<file path="src/rtl/lock_pkg.sv">
// Shared constants and press classification for the button combination-lock front end.
package lock_pkg;

    localparam int DEBOUNCE_CYCLES_DEF = 16;
    localparam int BTN0 = 0;
    localparam int BTN1 = 1;

    typedef enum logic [1:0] {
        PRESS_NONE = 2'b00,
        PRESS_0    = 2'b01,
        PRESS_1    = 2'b10,
        PRESS_BOTH = 2'b11
    } press_e;

    // Bit BTN0 of rise is button 0, bit BTN1 is button 1.
    function automatic press_e classify_press(input logic [1:0] rise);
        press_e kind;
        kind = PRESS_NONE;
        unique case (rise)
            2'b01:   kind = PRESS_0;
            2'b10:   kind = PRESS_1;
            2'b11:   kind = PRESS_BOTH;
            default: kind = PRESS_NONE;
        endcase
        return kind;
    endfunction

endpackage

</file>
<file path="src/rtl/debounce_chan.sv">
// One button channel: two-flop synchroniser followed by a stable-count debouncer.
module debounce_chan
    import lock_pkg::*;
#(
    parameter int DEBOUNCE_CYCLES = DEBOUNCE_CYCLES_DEF
) (
    input  logic clk,
    input  logic rst,
    input  logic raw,
    output logic level
);

    localparam int CNT_W = $clog2(DEBOUNCE_CYCLES);
    localparam logic [CNT_W-1:0] CNT_MAX = CNT_W'(DEBOUNCE_CYCLES - 1);

    logic             s1_p0;
    logic             s2_p1;
    logic [CNT_W-1:0] cnt;
    logic             lvl;

    // Synchroniser stages, then the counter compares the settled sample against the held level.
    always_ff @(posedge clk or posedge rst) begin
        if (rst) begin
            s1_p0 <= 1'b0;
            s2_p1 <= 1'b0;
            cnt   <= '0;
            lvl   <= 1'b0;
        end else begin
            s1_p0 <= raw;
            s2_p1 <= s1_p0;
            if (s2_p1 == lvl) begin
                cnt <= '0;
            end else if (cnt == CNT_MAX) begin
                lvl <= s2_p1;
                cnt <= '0;
            end else begin
                cnt <= cnt + 1'b1;
            end
        end
    end

    assign level = lvl;

endmodule

</file>
<file path="src/rtl/button_debounce_pulse.sv">
// Debounces two raw buttons and turns accepted presses into single-cycle pulses,
// collapsing same-edge double presses into a conflict pulse.
module button_debounce_pulse
    import lock_pkg::*;
#(
    parameter int DEBOUNCE_CYCLES = DEBOUNCE_CYCLES_DEF
) (
    input  logic clk,
    input  logic rst,
    input  logic btn_raw_0,
    input  logic btn_raw_1,
    output logic button_0,
    output logic button_1,
    output logic btn_level_0,
    output logic btn_level_1,
    output logic conflict
);

    logic [1:0] lvl;
    logic [1:0] lvl_prev;
    logic [1:0] rise;
    press_e     press;

    debounce_chan #(.DEBOUNCE_CYCLES(DEBOUNCE_CYCLES)) u_chan0 (
        .clk   (clk),
        .rst   (rst),
        .raw   (btn_raw_0),
        .level (lvl[BTN0])
    );

    debounce_chan #(.DEBOUNCE_CYCLES(DEBOUNCE_CYCLES)) u_chan1 (
        .clk   (clk),
        .rst   (rst),
        .raw   (btn_raw_1),
        .level (lvl[BTN1])
    );

    assign rise  = lvl & ~lvl_prev;
    assign press = classify_press(rise);

    // Edge detect stage: releases and held levels produce no rise, so no pulse.
    always_ff @(posedge clk or posedge rst) begin
        if (rst) begin
            lvl_prev <= 2'b00;
            button_0 <= 1'b0;
            button_1 <= 1'b0;
            conflict <= 1'b0;
        end else begin
            lvl_prev <= lvl;
            button_0 <= (press == PRESS_0);
            button_1 <= (press == PRESS_1);
            conflict <= (press == PRESS_BOTH);
        end
    end

    assign btn_level_0 = lvl[BTN0];
    assign btn_level_1 = lvl[BTN1];

endmodule

</file>
<file path="config.mk">
export PLATFORM = asap7
export DESIGN_NAME = button_debounce_pulse
export DESIGN_NICKNAME = d
export VERILOG_FILES = /design/src/rtl/lock_pkg.sv /design/src/rtl/debounce_chan.sv /design/src/rtl/button_debounce_pulse.sv
export SDC_FILE = /design/constraint.sdc
export NUM_CORES = 1
export LEC_CHECK = 0
export ABC_AREA = 1
export BUFFER_PORTS_ARGS = -buffer_cell BUFx4_ASAP7_75t_R
export CORE_UTILIZATION = 40
export CORNER = BC
export CTS_BUF_LIST = BUFx4_ASAP7_75t_R BUFx8_ASAP7_75t_R
export DETAILED_ROUTE_END_ITERATION = 10
export PLACE_DENSITY = 0.68
export SYNTH_ARGS = -nofsm -noshare
export SYNTH_HDL_FRONTEND = slang
export SYNTH_HIERARCHICAL = 1
export SYNTH_MINIMUM_KEEP_SIZE = 0
export SYNTH_SLANG_ARGS = --single-unit
</file>
<file path="constraint.sdc">
# times in ps, capacitances in fF
create_clock -name clk -period 145 [get_ports clk]
set_clock_uncertainty 20 [all_clocks]
set_input_delay 29 -clock clk [delete_from_list [all_inputs] [get_ports clk]]
set_output_delay 29 -clock clk [all_outputs]
set_load 5 [all_outputs]
</file>
==> metrics, run 1 <==
result of the run=finished with violations; failing checks=negative setup slack; most frequent cells in the layout=DFFASRHQNx1_ASAP7_75t_R, TIEHIx1_ASAP7_75t_R, INVx1_ASAP7_75t_R; most area-consuming cells after synthesis=DFFASRHQNx1_ASAP7_75t_R, NAND2x2_ASAP7_75t_R, NOR2x2_ASAP7_75t_R, INVx1_ASAP7_75t_R, NAND2x1_ASAP7_75t_R; diodes inserted=0; endpoint class of the critical path=output pin; sort of element at the start of the critical path=flip-flop; total half-perimeter wirelength after legalization and detailed placement=145 um; post-synthesis instance area=12.9 sq um; WL M3=101 um; maximum buffer depth of the clock tree=2; core region area=30.3 sq um; mean routed wirelength per cell=1.08 um; largest fanout on the critical path=2; worst slack at placement=1.90 ps; dominant delay contributor by cell family on the critical path=flip-flops; CP Depth=2; clock tree from TritonCTS=built; overall die height=7.67 um; number of warnings reported in the yosys synthesis log=34; initial cell density of the core=0.425; asr flop ratio synth=1.00; power density over cell area=17300 nW/um^2; CTS sink cnt=19; crit-path cells=INVx2, BUFx6f; fraction of layout cells with a size suffix above 1=0.429; global-route wire length before repair=300 um; crit path kind=reg -> out; data required time of the worst path=96 ps; worst-skew pair later-pin latency=38 ps; Placer Congestion=0.472; boundary pin count=9; overall power of the completed layout=0.309 mW; peak ir drop on the vdd network=8.26 mV; CTS buffer count=3; overall track demand over capacity in global routing=0.0407; count of cell types in the netlist=16; worst path buffer plus inverter count=2; final cycle utilization of the critical path=1.10; synthesized instance count=79; top cell type's share of synthesized area=0.559; total via count after detailed routing=735; average via count per standard cell=4.43; endpoint of the worst-slack reg-to-reg timing path=u_chan0/cnt[2]$_DFF_PP0_; M4 wirelength from detailed routing=14 um; crit path launch=u_chan0/level$_DFFE_PP0P_; crit path capture=btn_level_0; hold crit path type=in -> async; final max-slew violation count=0; max frequency=6.26 GHz; library cell occupying the most area in the post-synthesis netlist=DFFASRHQNx1_ASAP7_75t_R; Post-layout nets=131; worst slew margin relative to its limit=0.861; DRC violation count after routing=0; setup slack on the worst flop-to-flop path=-1 ps; final hold slack=4.11 ps; H-tree depth reported by CTS=1; sequential area share after synthesis=0.559; mean instance size in the synthesized netlist=0.163 sq um; layout-stage area growth over the synthesis result=38.4%; library cell used as clock root buffer=BUFx4_ASAP7_75t_R; number of max-capacitance violations reported=0; final number of setup-violating endpoints=7; global route total overflow=0; floorplan row count=20; Slowest cell on crit path=DFFASRHQNx1_ASAP7_75t_R; minimum setup slack in the final design=-14.8 ps; post-route M2 wirelength=59 um; setup tns final=-49.2 ps; count of final hold-check violations=0; startpoint of the lowest-slack register-to-register path=u_chan0/level$_DFFE_PP0P_; remaining antenna violation count after routing=0; drt first pass iters=2; worst endpoint data arrival time=111 ps; total wire length after detailed routing=179 um; 1st-iter DRT viols=28; minimum clock period after layout=160 ps; transition time of the tightest slew-check pin=44.4 ps; die area=58.9 sq um; maximum number of pins on one net before global-route repair=11; count of buffers inserted at the top-level ports=8; leading register cell type out of synthesis=DFFASRHQNx1_ASAP7_75t_R; final-layout fill cell count=171; flop and latch count out of synthesis=19; unrepaired setup endpoints after global routing=true; logic depth of the worst register-to-register path=4; number of global-route vias before repair=730; static leakage=9.12 nW; post-CTS clock slew at the launch and capture registers of the worst setup and hold paths=16 ps; width of the die=7.67 um; Largest stage delay, worst path=47 ps
-- registers in the layout, summed over array words and instances, names as in the netlist --
name,cells
u_chan0/s1_p0,1
u_chan1/cnt,4
u_chan0/level,1
u_chan1/level,1
button_0,1
conflict,1
u_chan0/cnt,4
u_chan1/s2_p1,1
u_chan1/s1_p0,1
button_1,1
lvl_prev,2
u_chan0/s2_p1,1
-- worst reg2reg max path, delay by kind of cell (launching register included) --
family,cells,stage delay (ps)
DFF,1,47
buffers and inverters,2,28
and+or+nand+nor,1,20
xor gates and xnor gates,1,18
-- final cells by class --
type / instances / area, sq um / share of cell area
tie cells: 19 / 0.831 / 0.0466
clock buffers: 4 / 0.408 / 0.0229
flip-flops and latches: 19 / 7.20 / 0.404
multi-input cells: 37 / 4.61 / 0.259
repair buffers: 27 / 2.64 / 0.148
inverters: 20 / 0.962 / 0.0540
well taps: 40 / 1.17 / 0.0655
-- per-layer routing --
metal  global-route usage  up-vias  share of wire
M1                      -      297              -
M2                 0.0731      405           0.33
M3                 0.0943       27           0.56
M4                 0.0170        6          0.078
M5                 0.0123        0          0.017
M6                      0        0              0
M7                      0        -              0
-- cell usage after synthesis (3+ instances only) --
master and number:
DFFASRHQNx1_ASAP7_75t_R 19, NOR2x2_ASAP7_75t_R 5, INVx2_ASAP7_75t_R 4, TIEHIx1_ASAP7_75t_R 3, INVx1_ASAP7_75t_R 16, NAND2x1_ASAP7_75t_R 8
NAND2x2_ASAP7_75t_R 6
-- logic make-up after synthesis --
kind of cell / Yosys count / share of synthesized area
compound gates: 4 / 0.0362
buf+inv: 20 / 0.0725
xor+xnor: 2 / 0.0272
simple gates: 31 / 0.294
other cells: 3 / 0.0102
flops: 19 / 0.559
-- report_power, final --
part	switching, mW	leakage (nW)	internal (mW)
Clock	0.0593	0.304	0.0660
Sequential	0.00845	2.02	0.133
Combinational	0.0222	6.80	0.0200
-- repair_timing --
item,4_1_cts,5_1_grt
gates resized for setup,10,0
endpoints found under the setup margin,5,10
pin swaps,0,2
hold buffers,8,0
setup buffers,4,4
hold endpoints to repair,21,0
-- worst min-delay path by stage --
stage          cells after the start                       to                     from  slack [ps]
2_1_floorplan                      0  u_chan0/s1_p0$_DFF_PP0_                btn_raw_0          -1
3_3_place_gp                       1  u_chan1/s2_p1$_DFF_PP0_  u_chan1/s1_p0$_DFF_PP0_          11
3_5_place_dp                       1  u_chan1/s2_p1$_DFF_PP0_  u_chan1/s1_p0$_DFF_PP0_          11
4_1_cts                            4       button_1$_DFF_PP0_                      rst           4
5_1_grt                            4       button_1$_DFF_PP0_                      rst           5
6_report                           4       button_1$_DFF_PP0_                      rst           4
-- metrics by stage --
stage,utilization,cells,cell area [sq um]
final,0.588,166,17.8
after global routing,0.588,166,17.8
after CTS,0.574,162,17.4
after detailed placement,0.523,146,15.8
after global placement,0.523,146,15.8
after floorplan,-,95,13.6
Note: power is estimated with default switching activity, not from simulation.
==> run 2, diff against run 1 <==
--- a/config.mk
+++ b/config.mk
@@ -5,13 +5,12 @@
 export SDC_FILE = /design/constraint.sdc
 export NUM_CORES = 1
 export LEC_CHECK = 0
-export ABC_AREA = 1
 export BUFFER_PORTS_ARGS = -buffer_cell BUFx4_ASAP7_75t_R
 export CORE_UTILIZATION = 40
 export CORNER = BC
 export CTS_BUF_LIST = BUFx4_ASAP7_75t_R BUFx8_ASAP7_75t_R
 export DETAILED_ROUTE_END_ITERATION = 10
-export PLACE_DENSITY = 0.68
+export PLACE_DENSITY = 0.69
 export SYNTH_ARGS = -nofsm -noshare
 export SYNTH_HDL_FRONTEND = slang
 export SYNTH_HIERARCHICAL = 1
==> metrics, run 2 <==
result of the run=finished with violations; failing checks=negative setup slack; hold crit path type=in -> async; width of the die=7.21 um (-6.1%); overall die height=7.21 um (-6.1%); sequential area share after synthesis=0.664 (+0.105); final max-slew violation count=0 (unchanged); library cell used as clock root buffer=BUFx4_ASAP7_75t_R; minimum clock period after layout=161 ps (+0.838 ps); area of all sequential standard cells=7.20 sq um (unchanged); CTS buffer count=3 (unchanged); initial cell density of the core=0.435 (+0.0106); logic depth of the worst register-to-register path=3 (-1); portion of total power attributed to the clock network=0.379 (-0.026); power density over cell area=18900 nW/um^2 (+8.9%); mean instance size in the synthesized netlist=0.175 sq um (+7.4%); die area=51.9 sq um (-12%); largest fanout on the critical path=2 (unchanged); transition time of the tightest slew-check pin=44.1 ps (-0.256 ps); post-CTS clock slew at the launch and capture registers of the worst setup and hold paths=16 ps (about the same); number of max-capacitance violations reported=0 (unchanged); global-route wire length before repair=267 um (-11%); final number of setup-violating endpoints=5 (-2); crit path capture=btn_level_1; mean routed wirelength per cell=1.01 um (-6.6%); drt first pass iters=2 (unchanged); remaining antenna violation count after routing=0 (unchanged); max frequency=6.22 GHz (-0.52%); startpoint of the lowest-slack register-to-register path=u_chan0/level$_DFFE_PP0P_; count of buffers inserted at the top-level ports=8 (unchanged); post-synthesis instance area=10.8 sq um (-16%); library cell occupying the most area in the post-synthesis netlist=DFFASRHQNx1_ASAP7_75t_R; sequential share of power=0.469 (+0.011); leading register cell type out of synthesis=DFFASRHQNx1_ASAP7_75t_R; worst-skew pair later-pin latency=38 ps (about the same); global route total overflow=0 (unchanged); final-layout fill cell count=135 (-21%); fraction of layout cells with a size suffix above 1=0.434 (+0.00506); WL M3=76 um (-25%); count of cell types in the netlist=15 (-1); clock tree from TritonCTS=built; Regs by FF count=u_chan0/cnt x4, u_chan1/cnt x4, lvl_prev x2; Commonest cells post-synth=DFFASRHQNx1_ASAP7_75t_R, INVx1_ASAP7_75t_R; overall track demand over capacity in global routing=0.0413 (+0.000599); worst endpoint data arrival time=112 ps (about the same); final cycle utilization of the critical path=1.11 (+0.00578); total half-perimeter wirelength after legalization and detailed placement=114 um (-21%); data required time of the worst path=96 ps (about the same); unrepaired setup endpoints after global routing=true; DRC violation count after routing=0 (unchanged); number of warnings reported in the yosys synthesis log=34 (unchanged); most area-consuming cells after synthesis=DFFASRHQNx1_ASAP7_75t_R, XOR2x2_ASAP7_75t_R, INVx1_ASAP7_75t_R, AND2x2_ASAP7_75t_R, AND3x1_ASAP7_75t_R; CTS sink cnt=19 (unchanged); crit path kind=reg -> out; internal power contribution=0.212 mW (-3.0%); footprint of the multi-input gates=2.99 sq um (-35%); endpoint of the worst-slack reg-to-reg timing path=u_chan0/cnt[3]$_DFF_PP0_; total wire length after detailed routing=150 um (-16%); final hold slack=2.57 ps (-1.54 ps); most used standard cell by instance count after synthesis=DFFASRHQNx1_ASAP7_75t_R; synthesized instance count=62 (-22%); crit path launch=u_chan1/level$_DFFE_PP0P_; total via count after detailed routing=666 (-9.4%); worst slew margin relative to its limit=0.862 (about the same); sort of element at the start of the critical path=flip-flop; M4 wirelength from detailed routing=13 um (-7.1%); core region area=24.9 sq um (-18%); part of the power in combinational logic=0.153 (+0.016); Max Used Layer=M5; number of global-route vias before repair=637 (-13%); H-tree depth reported by CTS=1 (unchanged); static leakage=8.24 nW (-9.7%); most frequent cells in the layout=DFFASRHQNx1_ASAP7_75t_R, TIEHIx1_ASAP7_75t_R, BUFx3_ASAP7_75t_R; Placer Congestion=0.458 (-2.9%); top cell type's share of synthesized area=0.664 (+0.105); asr flop ratio synth=1.00 (unchanged); setup tns final=-53.0 ps (-3.73 ps); post-route M2 wirelength=57 um (-3.4%); Post-layout nets=118 (-9.9%); 1st-iter DRT viols=33 (+18%); average via count per standard cell=4.47 (+0.95%); count of final hold-check violations=0 (unchanged); layout-stage area growth over the synthesis result=46.6%; floorplan row count=18 (-10%); Switch Pwr=0.0879 mW (-2.3%); flop and latch count out of synthesis=19 (unchanged); setup slack on the worst flop-to-flop path=2 ps (+3 ps); peak ir drop on the vdd network=8.43 mV (+2.1%); maximum number of pins on one net before global-route repair=12 (+1); maximum buffer depth of the clock tree=2 (unchanged); minimum setup slack in the final design=-15.7 ps (-0.838 ps); boundary pin count=9 (unchanged); switching share of power=0.293 (+0.00156); endpoint class of the critical path=output pin; diodes inserted=0 (unchanged)
## run 2: cell count changes after synthesis, moves of 4 or more
cell | previous run | this run
INVx1_ASAP7_75t_R | 16 | 12
INVx2_ASAP7_75t_R | 4 | 0
NAND2x1_ASAP7_75t_R | 8 | 4
NAND2x2_ASAP7_75t_R | 6 | 1
NOR2x2_ASAP7_75t_R | 5 | 0
XOR2x2_ASAP7_75t_R | 0 | 4
## run 2: repair_timing
item / CTS / global route
endpoints found under the setup margin: 5 / 11
endpoints found under the hold margin: 21 / 0
gates resized for setup: 13 / 0
setup buffers: 3 / 5
hold buffers: 8 / 0
## run 2: power by group through the flow
stage	combinational [mW]	clock [mW]	sequential (mW)
2_1_floorplan	0.0243	0	0.145
3_3_place_gp	0.0360	0	0.144
3_5_place_dp	0.0365	0	0.145
4_1_cts	0.0415	0.115	0.141
5_1_grt	0.0484	0.120	0.141
6_report	0.0459	0.114	0.141
## run 2: per-layer routing
| metal | vias to the layer above | track usage |
|---|---|---|
| M6 | 0 | 0 |
| M5 | 0 | 0.0201 |
| M4 | 4 | 0.0148 |
| M2 | 366 | 0.0827 |
| M1 | 271 | - |
| M7 | - | 0 |
| M3 | 25 | 0.0856 |
## run 2: layout make-up
type | instances | area share
timing repair buffer | 31 | 0.184
tie | 19 | 0.0522
sequential | 19 | 0.453
clock buffer | 3 | 0.0192
tap | 36 | 0.0660
clock inverter | 1 | 0.00367
inverter | 12 | 0.0339
multi-input combinational | 28 | 0.188
## run 2: worst min path at each step
stage	start	end	slack, ps
floorplan	btn_raw_0	u_chan0/s1_p0$_DFF_PP0_	-1
global placement	u_chan1/s1_p0$_DFF_PP0_	u_chan1/s2_p1$_DFF_PP0_	11
detailed placement	u_chan1/s1_p0$_DFF_PP0_	u_chan1/s2_p1$_DFF_PP0_	11
CTS	rst	conflict$_DFF_PP0_	3
global route	rst	conflict$_DFF_PP0_	4
finish	rst	conflict$_DFF_PP0_	3
## run 2: kinds of logic (layout without fill, tap and decap cells)
logic type / Yosys count / in the layout / synth area share
simple gates: 19 / 19 / 0.165
flops: 19 / 19 / 0.664
xor+xnor: 4 / 4 / 0.0591
buf+inv: 12 / 47 / 0.0484
compound gates: 5 / 5 / 0.0511
other cells: 3 / 19 / 0.0121
## run 2: critical path, stage by stage (launching register included)
cell and delay [ps]:
DFFASRHQNx1_ASAP7_75t_R 44, INVx1_ASAP7_75t_R 14, BUFx6f_ASAP7_75t_R 16
## run 2: metrics by stage
step                      setup WS [ps]  cell area, sq um  instances  utilization  total power [mW]
after floorplan                   0.444              11.5         78            -             0.169
after global placement             4.63              14.1        130        0.566             0.180
after detailed placement           3.41              14.1        130        0.566             0.181
after CTS                         -15.6              15.6        145        0.626             0.298
after global routing              -19.0              15.9        149        0.638             0.309
final                             -15.7              15.9        149        0.638             0.300
==> run 3, diff against run 2 <==
--- a/config.mk
+++ b/config.mk
@@ -10,7 +10,6 @@
 export CORNER = BC
 export CTS_BUF_LIST = BUFx4_ASAP7_75t_R BUFx8_ASAP7_75t_R
 export DETAILED_ROUTE_END_ITERATION = 10
-export PLACE_DENSITY = 0.69
 export SYNTH_ARGS = -nofsm -noshare
 export SYNTH_HDL_FRONTEND = slang
 export SYNTH_HIERARCHICAL = 1
==> metrics, run 3 (synthesized netlist as in run 2, its figures left out) <==
Placed Instances=128 (-1.5%); worst-skew pair later-pin latency=38 ps (about the same); crit-path cells=INVx2, BUFx6f; CTS sink cnt=19 (unchanged); count of buffers inserted at the top-level ports=8 (unchanged); final number of setup-violating endpoints=9 (+4); final max-slew violation count=0 (unchanged); maximum number of pins on one net before global-route repair=11 (-1); transition time of the tightest slew-check pin=44.0 ps (-0.168 ps); CTS buffer count=3 (unchanged); M4 wirelength from detailed routing=9 um (-31%); overall die height=7.21 um (unchanged); most used routing layer=M3; Largest stage delay, worst path=46 ps (+3 ps); DRC violation count after routing=0 (unchanged); overall track demand over capacity in global routing=0.0411 (-0.000185); worst slew margin relative to its limit=0.863 (about the same); mean routed wirelength per cell=1.05 um (+4.1%); most frequent cells in the layout=DFFASRHQNx1_ASAP7_75t_R, TIEHIx1_ASAP7_75t_R, BUFx3_ASAP7_75t_R; drt first pass iters=2 (unchanged); Cell Count, Final, Fillers Out=146 (-2.0%); minimum setup slack in the final design=-14.6 ps (+1.09 ps); static leakage=8.07 nW (-2.0%); width of the die=7.21 um (unchanged); WL M3=77 um (+1.3%); endpoint class of the critical path=output pin; remaining antenna violation count after routing=0 (unchanged); global-route track usage on M3=0.0856 (unchanged); clock tree from TritonCTS=built; data required time of the worst path=96 ps (about the same); setup tns final=-69.6 ps (-16.7 ps); core region area=24.9 sq um (unchanged); fraction of layout cells with a size suffix above 1=0.427 (-0.00636); startpoint of the lowest-slack register-to-register path=u_chan0/level$_DFFE_PP0P_; total half-perimeter wirelength after legalization and detailed placement=112 um (-1.9%); maximum buffer depth of the clock tree=2 (unchanged); 1st-iter DRT viols=14 (-58%); Post-layout nets=115 (-2.5%); total via count after detailed routing=647 (-2.9%); global route total overflow=0 (unchanged); crit path kind=reg -> out; peak ir drop on the vdd network=8.06 mV (-4.4%); count of final hold-check violations=0 (unchanged); initial cell density of the core=0.435 (unchanged); die area=51.9 sq um (unchanged); GR Layer Usage M2=0.0830 (+0.000318); Placed Instance Area=13.9 sq um (-1.2%); diodes inserted=0 (unchanged); dominant delay contributor by cell family on the critical path=flip-flops; layout-stage area growth over the synthesis result=45.3%; power density over cell area=19600 nW/um^2 (+3.8%); worst endpoint data arrival time=111 ps (about the same); overall power of the completed layout=0.309 mW (+2.9%); Regs by FF count=u_chan0/cnt x4, u_chan1/cnt x4, lvl_prev x2; boundary pin count=9 (unchanged); sort of element at the start of the critical path=flip-flop; largest fanout on the critical path=2 (unchanged); max frequency=6.27 GHz (+0.69%); floorplan row count=18 (unchanged); Slowest cell on crit path=DFFASRHQNx1_ASAP7_75t_R; crit path launch=u_chan0/level$_DFFE_PP0P_; number of global-route vias before repair=650 (+2.0%); number of max-capacitance violations reported=0 (unchanged); total wire length after detailed routing=153 um (+2.0%); failing checks=negative setup slack; global-route wire length before repair=269 um (+0.75%); average via count per standard cell=4.43 (-0.86%); post-CTS clock slew at the launch and capture registers of the worst setup and hold paths=16 ps (about the same); final cycle utilization of the critical path=1.10 (-0.00755); minimum clock period after layout=160 ps (-1.09 ps); worst path buffer plus inverter count=2 (unchanged); final instance area=15.8 sq um (-0.92%); H-tree depth reported by CTS=1 (unchanged); library cell used as clock root buffer=BUFx4_ASAP7_75t_R; post-route M2 wirelength=62 um (+8.8%); hold crit path type=in -> async; unrepaired setup endpoints after global routing=true; Placer Congestion=0.459 (+0.17%); result of the run=finished with violations; global-route M4 utilization=0.0131 (-0.00164)
-- run 3: cell count changes in the layout (fill, tap and decap cells not counted) --
cell                before  now
BUFx6f_ASAP7_75t_R       5    6
BUFx3_ASAP7_75t_R       15   11
BUFx4_ASAP7_75t_R        6    7
INVx1_ASAP7_75t_R       11   10
-- run 3: layer usage --
layer,part of all wire,up-vias
M3,0.50,22
M7,0,-
M2,0.41,356
M1,-,265
M5,0.020,0
M6,0,0
M4,0.059,4
-- run 3: final timing paths --
kind | to | cells after the start | slack, ps
setup / recovery | btn_level_0 | 2 | -15
hold / removal | lvl_prev[0]$_DFF_PP0_ | 4 | 4
setup reg to reg | u_chan0/cnt[3]$_DFF_PP0_ | 4 | -7
hold reg to reg | u_chan1/s2_p1$_DFF_PP0_ | 1 | 12
max in group asynchronous | u_chan1/s2_p1$_DFF_PP0_ | 4 | 84
min in group clk | u_chan0/s1_p0$_DFF_PP0_ | 4 | 9
-- run 3: power by group --
group	switching [mW]	internal, mW
Sequential	0.00687	0.134
Combinational	0.0189	0.0245
Clock	0.0585	0.0659
-- run 3: worst min-delay path, delay by kind of cell --
family                 cells  cell delay [ps]
buffers and inverters      4               56
-- run 3: cell type report --
cell class	instances	area, sq um
multi-input combinational	28	2.99
fill	135	9.17
timing repair buffer	28	2.73
tie	19	0.831
inverter	12	0.554
tap	36	1.05
clock buffer	4	0.408
sequential	19	7.20
-- run 3: stage by stage --
| step | util | setup slack [ps] | hold WS (ps) |
|---|---|---|---|
| final | 0.632 | -14.6 | 3.98 |
| after global routing | 0.632 | -17.5 | 6.66 |
| after CTS | 0.618 | -16.0 | 5.24 |
| after detailed placement | 0.559 | 0.361 | 11.5 |
| after global placement | 0.559 | 1.47 | 11.3 |
| after floorplan | - | 0.444 | -0.972 |
-- run 3: what timing repair did --
action / 4_1_cts / 5_1_grt
resized for setup: 10 / 3
pin swaps: 0 / 3
hold buffers: 8 / 0
setup buffers: 3 / 3
endpoints found under the setup margin: 6 / 7
endpoints found under the hold margin: 21 / 0
